===== config.mk =====
export PLATFORM = asap7
export DESIGN_NAME = ws2811_receiver
export DESIGN_NICKNAME = d
export VERILOG_FILES = /design/src/rtl/ws2811_receiver.sv
export SDC_FILE = /design/constraint.sdc
export NUM_CORES = 1
export LEC_CHECK = 0
export BUFFER_PORTS_ARGS = -buffer_cell BUFx2_ASAP7_75t_R
export CELL_PAD_IN_SITES_DETAIL_PLACEMENT = 1
export CELL_PAD_IN_SITES_GLOBAL_PLACEMENT = 2
export CORE_UTILIZATION = 38
export CORNER = BC
export DETAILED_ROUTE_END_ITERATION = 6
export PLACE_DENSITY_LB_ADDON = 0.12
export SYNTH_ARGS = -nofsm -noshare
export SYNTH_HDL_FRONTEND = slang
export SYNTH_SLANG_ARGS = --single-unit

===== constraint.sdc =====
# times in ps, capacitances in fF
create_clock -name clkIN -period 297 [get_ports clkIN]
set_input_delay 59.4 -clock clkIN [delete_from_list [all_inputs] [get_ports clkIN]]
set_output_delay 59.4 -clock clkIN [all_outputs]
set_load 0.5 [all_outputs]

===== src/rtl/ws2811_receiver.sv =====
`default_nettype none
// ============================================================================
//  Module      : ws2811_receiver
//  Description : Decodes a WS2811 single-wire NRZ pixel stream into 24-bit
//                words, MSB first. The high time of each pulse selects the
//                bit value. A long low gap marks the end of a frame (latch).
//                Malformed pulses and partial words are reported on errorOUT.
//  Optional    : WS2811_RX_FORWARD_EN - daisy-chain repeater mode. The first
//                word of each frame is consumed and reported. Every later bit
//                is regenerated on forwardOUT.
//  Ports       : clkIN      - system clock, all logic on the rising edge
//                nResetIN   - asynchronous active-low reset
//                dataIN     - raw serial line, asynchronous to clkIN
//                dataOUT    - last complete word, MSB = first bit received
//                validOUT   - 1-cycle pulse, dataOUT updated
//                latchOUT   - 1-cycle pulse, reset gap detected
//                errorOUT   - 1-cycle pulse, malformed pulse/partial word
//                busyOUT    - high while inside a frame
//                forwardOUT - regenerated stream (forward mode only)
//  Revision    : 1.0 - initial release
// ============================================================================
module ws2811_receiver #(
    parameter int CLOCK_SPEED   = 50_000_000,
    parameter int BIT_THRESH_NS = 850,
    parameter int MIN_HIGH_NS   = 200,
    parameter int MAX_HIGH_NS   = 2000,
    parameter int RESET_NS      = 50_000
) (
    input  logic        clkIN,
    input  logic        nResetIN,
    input  logic        dataIN,
    output logic [23:0] dataOUT,
    output logic        validOUT,
    output logic        latchOUT,
    output logic        errorOUT,
    output logic        busyOUT
`ifdef WS2811_RX_FORWARD_EN
    ,
    output logic        forwardOUT
`endif
);

    localparam int          c_MHZ            = CLOCK_SPEED / 1_000_000;
    localparam logic [15:0] c_BIT_THRESH_CLK = 16'(c_MHZ * BIT_THRESH_NS / 1000);
    localparam logic [15:0] c_MIN_HIGH_CLK   = 16'(c_MHZ * MIN_HIGH_NS / 1000);
    localparam logic [15:0] c_MAX_HIGH_CLK   = 16'(c_MHZ * MAX_HIGH_NS / 1000);
    localparam logic [15:0] c_RESET_CLK      = 16'(c_MHZ * RESET_NS / 1000);

    typedef enum logic [1:0] {
        ST_SYNC    = 2'd0,
        ST_IDLE    = 2'd1,
        ST_RX_HIGH = 2'd2,
        ST_RX_LOW  = 2'd3
    } state_t;

    state_t      r_state;
    state_t      w_state_next;

    logic        r_sync1;
    logic        r_sync2;
    logic        r_sync_d;
    logic        w_rise;
    logic        w_fall;
    logic        w_edge;

    logic [15:0] r_cnt;
    logic [15:0] w_len;

    logic [23:0] r_shift;
    logic [23:0] w_shift_next;
    logic [4:0]  r_bitcnt;

    logic        w_accept;
    logic        w_bit;
    logic        w_err;
    logic        w_latch;
    logic        w_word_done;
    logic        w_report;

    // ------------------------------------------------------------------
    // Input synchroniser and edge detection
    // ------------------------------------------------------------------
    always_ff @(posedge clkIN or negedge nResetIN) begin
        if (!nResetIN) begin
            r_sync1  <= 1'b0;
            r_sync2  <= 1'b0;
            r_sync_d <= 1'b0;
        end else begin
            r_sync1  <= dataIN;
            r_sync2  <= r_sync1;
            r_sync_d <= r_sync2;
        end
    end

    assign w_rise = r_sync2 & ~r_sync_d;
    assign w_fall = ~r_sync2 & r_sync_d;
    assign w_edge = w_rise | w_fall;

    // ------------------------------------------------------------------
    // Pulse-length counter: saturating, cleared on every synced edge.
    // r_cnt lags the true level length by one cycle (it is cleared on
    // the edge cycle itself), so w_len = r_cnt + 1 is the length in clocks
    // of the level that is ending or still running. All thresholds compare
    // against w_len, so a high of exactly N clocks is judged as N.
    // ------------------------------------------------------------------
    always_ff @(posedge clkIN or negedge nResetIN) begin
        if (!nResetIN) begin
            r_cnt <= 16'd0;
        end else if (w_edge) begin
            r_cnt <= 16'd0;
        end else if (r_cnt != 16'hFFFF) begin
            r_cnt <= r_cnt + 16'd1;
        end
    end

    assign w_len = (r_cnt == 16'hFFFF) ? r_cnt : (r_cnt + 16'd1);

    // ------------------------------------------------------------------
    // Frame state machine
    // ------------------------------------------------------------------
    always_ff @(posedge clkIN or negedge nResetIN) begin
        if (!nResetIN) begin
            r_state <= ST_SYNC;
        end else begin
            r_state <= w_state_next;
        end
    end

    always_comb begin
        w_state_next = r_state;
        w_accept     = 1'b0;
        w_bit        = 1'b0;
        w_err        = 1'b0;
        w_latch      = 1'b0;
        case (r_state)
            ST_SYNC: begin
                // The edge cycle still carries the length of the previous
                // level, so it must not be mistaken for a finished gap.
                if (!r_sync2 && !w_edge && (w_len >= c_RESET_CLK)) begin
                    w_state_next = ST_IDLE;
                end
            end
            ST_IDLE: begin
                if (w_rise) begin
                    w_state_next = ST_RX_HIGH;
                end
            end
            ST_RX_HIGH: begin
                if (w_fall) begin
                    if ((w_len < c_MIN_HIGH_CLK) || (w_len > c_MAX_HIGH_CLK)) begin
                        w_err        = 1'b1;
                        w_state_next = ST_SYNC;
                    end else begin
                        w_accept     = 1'b1;
                        w_bit        = (w_len > c_BIT_THRESH_CLK);
                        w_state_next = ST_RX_LOW;
                    end
                end else if (w_len > c_MAX_HIGH_CLK) begin
                    // Stuck-high line: report once, then leave the frame.
                    w_err        = 1'b1;
                    w_state_next = ST_SYNC;
                end
            end
            ST_RX_LOW: begin
                if (w_rise) begin
                    w_state_next = ST_RX_HIGH;
                end else if (w_len >= c_RESET_CLK) begin
                    w_latch      = 1'b1;
                    w_err        = (r_bitcnt != 5'd0);
                    w_state_next = ST_IDLE;
                end
            end
            default: begin
                w_state_next = ST_SYNC;
            end
        endcase
    end

    assign w_shift_next = {r_shift[22:0], w_bit};
    assign w_word_done  = w_accept && (r_bitcnt == 5'd23);

    // ------------------------------------------------------------------
    // Shift register, bit counter and output pulses
    // ------------------------------------------------------------------
    always_ff @(posedge clkIN or negedge nResetIN) begin
        if (!nResetIN) begin
            r_shift  <= 24'd0;
            r_bitcnt <= 5'd0;
            dataOUT  <= 24'd0;
            validOUT <= 1'b0;
            latchOUT <= 1'b0;
            errorOUT <= 1'b0;
        end else begin
            validOUT <= 1'b0;
            latchOUT <= w_latch;
            errorOUT <= w_err;
            if (w_accept) begin
                r_shift <= w_shift_next;
            end
            if (w_err) begin
                r_bitcnt <= 5'd0;
            end else if (w_accept) begin
                r_bitcnt <= w_word_done ? 5'd0 : (r_bitcnt + 5'd1);
            end
            if (w_word_done && w_report) begin
                dataOUT  <= w_shift_next;
                validOUT <= 1'b1;
            end
        end
    end

    assign busyOUT = (r_state == ST_RX_HIGH) || (r_state == ST_RX_LOW);

`ifdef WS2811_RX_FORWARD_EN
    // ------------------------------------------------------------------
    // Repeater: word 0 of each frame is consumed here, later bits are
    // regenerated with clean timing. A forwarded pulse starts on the synced
    // rising edge, giving a 3-clock lag. It ends after the short high time
    // once the input has fallen as a 0, or after the long high time once
    // the input has been seen as a 1. A 0 bit longer than the short time
    // keeps its own length, because the value is not known earlier.
    // ------------------------------------------------------------------
    localparam logic [15:0] c_FWD0_CLK = 16'(c_MHZ * 500 / 1000);
    localparam logic [15:0] c_FWD1_CLK = 16'(c_MHZ * 1200 / 1000);

    logic        r_fwd_en;
    logic        r_fwd;
    logic        r_fwd_one;
    logic [15:0] r_fwd_cnt;
    logic        w_fwd_one_set;
    logic        w_fwd_kill;
    logic        w_fwd_start;
    logic        w_fwd_end;

    assign w_report      = ~r_fwd_en;
    assign w_fwd_one_set = (r_state == ST_RX_HIGH) && (w_len > c_BIT_THRESH_CLK);
    assign w_fwd_kill    = w_err || w_latch ||
                           (w_state_next == ST_SYNC) || (w_state_next == ST_IDLE);
    assign w_fwd_start   = (r_state == ST_RX_LOW) && w_rise && r_fwd_en;
    assign w_fwd_end     = r_fwd_one ? (r_fwd_cnt >= c_FWD1_CLK)
                                     : (!w_fwd_one_set && !r_sync2 &&
                                        (r_fwd_cnt >= c_FWD0_CLK));

    always_ff @(posedge clkIN or negedge nResetIN) begin
        if (!nResetIN) begin
            r_fwd_en  <= 1'b0;
            r_fwd     <= 1'b0;
            r_fwd_one <= 1'b0;
            r_fwd_cnt <= 16'd0;
        end else begin
            if (w_err || w_latch) begin
                r_fwd_en <= 1'b0;
            end else if (w_word_done) begin
                r_fwd_en <= 1'b1;
            end

            if (w_fwd_kill) begin
                r_fwd     <= 1'b0;
                r_fwd_one <= 1'b0;
            end else if (w_fwd_start) begin
                r_fwd     <= 1'b1;
                r_fwd_one <= 1'b0;
                r_fwd_cnt <= 16'd1;
            end else if (r_fwd) begin
                r_fwd_cnt <= r_fwd_cnt + 16'd1;
                if (w_fwd_one_set) begin
                    r_fwd_one <= 1'b1;
                end
                if (w_fwd_end) begin
                    r_fwd <= 1'b0;
                end
            end
        end
    end

    assign forwardOUT = r_fwd;
`else
    assign w_report = 1'b1;
`endif

endmodule
`default_nettype wire


# --- Yosys cells after proc, flatten, opt, wreduce, memory -nomap -nowiden ---
# Index checks and enable logic that the tools add are counted.
word_totals:
  ff_bits: 76
  latchBits: 0
  ram_bits: 0
  mem_bits_ro: 0
  out_inout_bits: 28
  elab_cells: 74
  mem_count: 0
classes:
  add_sub_neg: 2
  n_mul: 0
  n_div: 0
  n_lt_le_gt_ge: 4
  n_eq_ne: 10
  shift: 0
  muxes: 30
  n_bitwise: 5
  n_reduce_logical: 12
ops:
  columns: ["cell", "count"]
  rows:
  - ["$mux W16", 3]
  - ["$add A16 B1 Y16 const B", 1]
  - ["$eq A16 B16 Y1 const B", 1]
  - ["$ge A16 B12 Y1 const B", 1]
  - ["$gt A16 B6 Y1 const B", 1]
  - ["$gt A16 B7 Y1 const B", 1]
  - ["$lt A16 B4 Y1 const B", 1]
  - ["$ne A16 B16 Y1 const B", 1]
  - ["$mux W1", 15]
  - ["$mux W5", 3]
  - ["$mux W2", 7]
  - ["$pmux W2 S4", 1]
  - ["$ne A3 B3 Y1 const B", 2]
  - ["$add A5 B1 Y5 const B", 1]
  - ["$eq A5 B5 Y1 const B", 1]
  - ["$reduce_bool A5 Y1", 1]
  - ["$eq A2 B2 Y1 const B", 2]
  - ["$ne A2 B2 Y1 const B", 2]
  - ["$reduce_and A4 Y1", 1]
  - ["$reduce_bool A2 Y1", 2]
  - ["$logic_and A1 B1 Y1", 3]
  - ["$and A1 B1 Y1", 2]
  - ["$eq A2 B1 Y1 const B", 1]
  - ["$logic_not A1 Y1", 2]
  - ["5 further kinds", 7]

# --- Longest topological paths before layout ---
depth:
  depth_word: 11
  mapped_depth: 13

# --- Worst setup path after synthesis ---
# Ideal clock, no wire load.
synth_timing:
  path_kind: "register -> register"
  from: "register r_cnt[0]"
  to: "register dataOUT[10]"
  t_arrival_ps: 331.7
  required_time_ps: 290.3
  setup_slack_ps: -41.3
  path_stages_with_launch: 14
  n_path_buf: 5
  period_less_slack_ps: 338.3
  path_cell_list: "DFFASRHQNx1 > BUFx4f > OR5x1 > BUFx6f > OR3x1 > BUFx6f > OR3x2 > AO22x2 > OR4x1 > OR5x1 > BUFx3 > NOR2x2 > BUFx6f > AOI21x1"
synth_via:
  elab_chain_len: 8
synth_lines:
  columns: ["element", "line_no", "text"]
  rows:
  - ["start, declared", "66", "logic [15:0] r_cnt;"]
  - ["start signal, assigned", "112", "r_cnt <= r_cnt + 16'd1;"]
  - ["$add A16 B1 Y16 or $eq A16 B16 Y1 (tied branches)", "116", "assign w_len = (r_cnt == 16'hFFFF) ? r_cnt : (r_cnt + 16'd1);"]
  - ["$mux W16 *", "116", null]
  - ["$lt A16 B4 Y1 or $gt A16 B7 Y1 (tied branches)", "150", "if ((w_len < c_MIN_HIGH_CLK) || (w_len > c_MAX_HIGH_CLK)) begin"]
  - ["$logic_or A1 B1 Y1 *", "150", null]
  - ["$mux W1 *", "150", null]
  - ["$mux W1 *", "149", "if (w_fall) begin"]
  - ["$mux W1 *", "135", "case (r_state)"]
  - ["$logic_and A1 B1 Y1 *", "180", "assign w_word_done = w_accept && (r_bitcnt == 5'd23);"]
  - ["end signal, assigned", "206", "dataOUT <= w_shift_next;"]
  - ["end, declared", "32", "output logic [23:0] dataOUT,"]
# Mark *: on every way between the ends. The rest lies on a longest branch, timed or not.
# A chain may end at the register's enable or synchronous reset.

# --- Final worst setup path ---
layout_timing:
  from: "register r_cnt[0]"
  to: "register dataOUT[16]"
# Same word-level chain as after synthesis.

==> impl_metrics.json <==
{
  "synth.area.top_cells": "DFFASRHQNx1 49%, AOI21x1 9.8%, AND2x2 8.5%",
  "r2r_start": "r_cnt[0]",
  "cts_tree": "built",
  "syn_inst": 385,
  "drt-pass1-iter-count": 3,
  "tightest_slew_ps": 109,
  "io_pins": 31,
  "clock-sinks": 76,
  "rsz0062_at_grt": "true",
  "hold_path.class": "primary input to flip-flop",
  "seq_power_share_pct": 41.1,
  "antenna_cells": 0,
  "violations": "negative setup slack",
  "hold_buffers": 0,
  "p_total_w": 0.000532,
  "grt_overflow": 0,
  "fin_crit_sh_pct": 102,
  "start_kind": "flip-flop",
  "outcome": "finished with violations",
  "r2r_cells": 10,
  "finalInstanceArea_um2": 72.2,
  "setup_tns_ps": -131,
  "synth_area_um2": 58.5,
  "synth.ff_latch_count": 76,
  "first_iter_violations": 51,
  "path_class": "flip-flop to flip-flop",
  "whs_path_depth": 1,
  "cts_htree_levels": 3,
  "die_w_um": 14.4,
  "r2r_setup_slack_ps": -7,
  "die_area_um2": 208,
  "die_h_um": 14.4,
  "hold_viol": 0,
  "gp_congestion": 0.528,
  "synthFlopType": "DFFASRHQNx1",
  "slew_viol_final": 0,
  "ys_warn_count": 1,
  "p_leak_nw": 41.7,
  "synth-seq-area-share_pct": 49.3,
  "max_freq_mhz": 3290,
  "viasPerCell": 6.08,
  "num_rows": 45,
  "power_density_nw_per_um2": 7380,
  "cap_violations": 0,
  "synthArstFlopShare_pct": 100,
  "setup_violations": 27,
  "cp.required_ps": 331,
  "grt_pass1_wl_um": 1790,
  "ant_nets": 0,
  "switching_share_pct": 33.4,
  "first_global_vias": 3748,
  "grt.total_usage_pct": 6.70,
  "clkTransAtPathRegs_ps": 19,
  "grt_max_degree": 50,
  "drt_wl_total_um": 1100,
  "min_period_ps": 304,
  "syn_to_final_growth_pct": 23.4,
  "port_buffers": 30,
  "p_sw_w": 0.000178,
  "multi_input_area_um2": 26.2,
  "worstSetupEndpointType": "flip-flop",
  "synth_common_cells": "76 x DFFASRHQNx1, 57 x AND2x2, 49 x AOI21x1",
  "wl_per_cell_um": 1.73,
  "place_inst": 608,
  "nets": 540,
  "r2r-end": "dataOUT[16]",
  "regArea_um2": 28.8,
  "cts-root-buf": "BUFx4",
  "cts_buffers": 9,
  "setup_slack_ps": -6.70,
  "syn_avg_cell_area_um2": 0.152,
  "nFillCells": 1002,
  "clockBufferDepth": 2,
  "dpl-instance-area_um2": 69.4,
  "p_int_w": 0.000355,
  "yosysTopAreaCell": "DFFASRHQNx1",
  "coreArea_um2": 150,
  "drc": 0,
  "synth_cell_types": 35,
  "start_util_pct": 38.9,
  "post-synth-top-count-cell": "DFFASRHQNx1",
  "p_clk_share_pct": 50.4,
  "comb_power_share_pct": 8.6,
  "insertion_delay_ps": 48,
  "via_count": 3844,
  "worst-path-max-fanout": 12,
  "hold-path-endpoint": "r_sync1",
  "critPathArrivalTime_ps": 338,
  "hp-start": "dataIN",
  "vdd_drop_max_mv": 2.99,
  "synth_top_area_share_pct": 49.3,
  "dp_hpwl_um": 805,
  "fin_util_pct": 48.0,
  "drive_gt1_share_pct": 38.0,
  "maxSlewHeadroom_pct": 66.0,
  "finalNonFillerCells": 632,
  "skew_ps": 2.83
}
-- metrics by stage --
step                      setup WS [ps]  hold slack [ps]
final                             -6.70             8.62
after global routing              -14.6             4.97
after CTS                         -7.02             7.37
after detailed placement          -9.02             32.4
after global placement            -4.96             31.6
after floorplan                   -39.3             30.8
-- power by group through the flow --
stage / sequential (W) / combinational, W / clock, W
2_1_floorplan: 0.000225 / 0.0000364 / 0
3_3_place_gp: 0.000226 / 0.0000451 / 0
3_5_place_dp: 0.000226 / 0.0000453 / 0
4_1_cts: 0.000219 / 0.0000454 / 0.000273
5_1_grt: 0.000219 / 0.0000489 / 0.000285
6_report: 0.000219 / 0.0000455 / 0.000268
-- cell type report --
cell class	count	share of cell area, %
flip-flops and latches	76	39.9
multi-input cells	245	36.3
repair buffers	85	10.4
tie cells	76	4.61
well taps	90	3.64
inverters	44	2.67
clock buffers	12	1.94
clock inverters	4	0.505
-- routing by layer --
layer | wire length [um] | GRT usage [%] | share of wire (%) | up-vias
M3 | 585 | 14.0 | 53 | 108
M5 | 27 | 2.41 | 2.5 | 0
M6 | 0 | 0 | 0 | 0
M1 | - | - | - | 1503
M7 | 0 | 0 | 0 | -
M4 | 47 | 1.59 | 4.3 | 23
M2 | 436 | 14.5 | 40 | 2210
-- cell families (layout without fill, tap and decap cells) --
group                  Yosys count  in the layout  share of synthesized area (%)
other                            1             76                         0.0748
AO/OA/AOI/OAI                   92             92                           18.2
AND/OR/NAND/NOR                139            139                           22.3
XOR/XNOR                        14             14                           3.84
flip-flops                      76             76                           49.3
buffers and inverters           63            145                           6.33
-- critical path, cell delays in order, from the launching register on --
cell	delay [ps]
DFFASRHQNx1	44
OR5x2	48
BUFx4f	21
XNOR2x2	22
OR5x1	19
AOI22x1	14
OR5x1	35
OR5x1	36
BUFx6f	19
AND2x2	18
AOI21x1	9
-- registers in the layout, indices dropped and copies added (netlist names) --
register	count
r_shift	23
r_sync2	1
latchOUT	1
errorOUT	1
r_cnt	16
r_sync1	1
validOUT	1
r_bitcnt	5
r_sync_d	1
dataOUT	24
r_state	2
-- worst max path at each step --
stage                  endpoint  startpoint  depth (start not counted)  slack, ps
finish              dataOUT[16]    r_cnt[0]                         10         -7
global route        dataOUT[15]    r_cnt[0]                         10        -15
CTS                 r_bitcnt[3]    r_cnt[0]                          9         -7
detailed placement  r_bitcnt[3]    r_cnt[0]                         10         -9
global placement    r_bitcnt[4]    r_cnt[0]                          9         -5
floorplan           dataOUT[10]    r_cnt[0]                         13        -39
-- placed cells by master, fill, tap and decap left out, types with 7 or more instances in the layout --
cell         synthesis  routed
OR2x2                7       7
BUFx6f               4       9
NOR2x1              11       9
NAND2x1             16      16
AND2x2              57      56
INVx1               44      44
XNOR2x2              8       8
OR4x1                9       9
TIEHIx1              1      76
AOI21x1             49      49
DFFASRHQNx1         76      76
OA21x2              16      16
AO21x1              10      10
OR3x1               13      13
BUFx2               12      34
BUFx4                0       9
BUFx3                1      42
-- what timing repair did --
action	CTS	global route
gates resized for setup	3	6
setup endpoints to repair	47	53
hold endpoints to repair	0	0
gates cloned	0	4
pin swaps	0	4
setup buffers	3	1
Power figures use the tool's default switching activity.
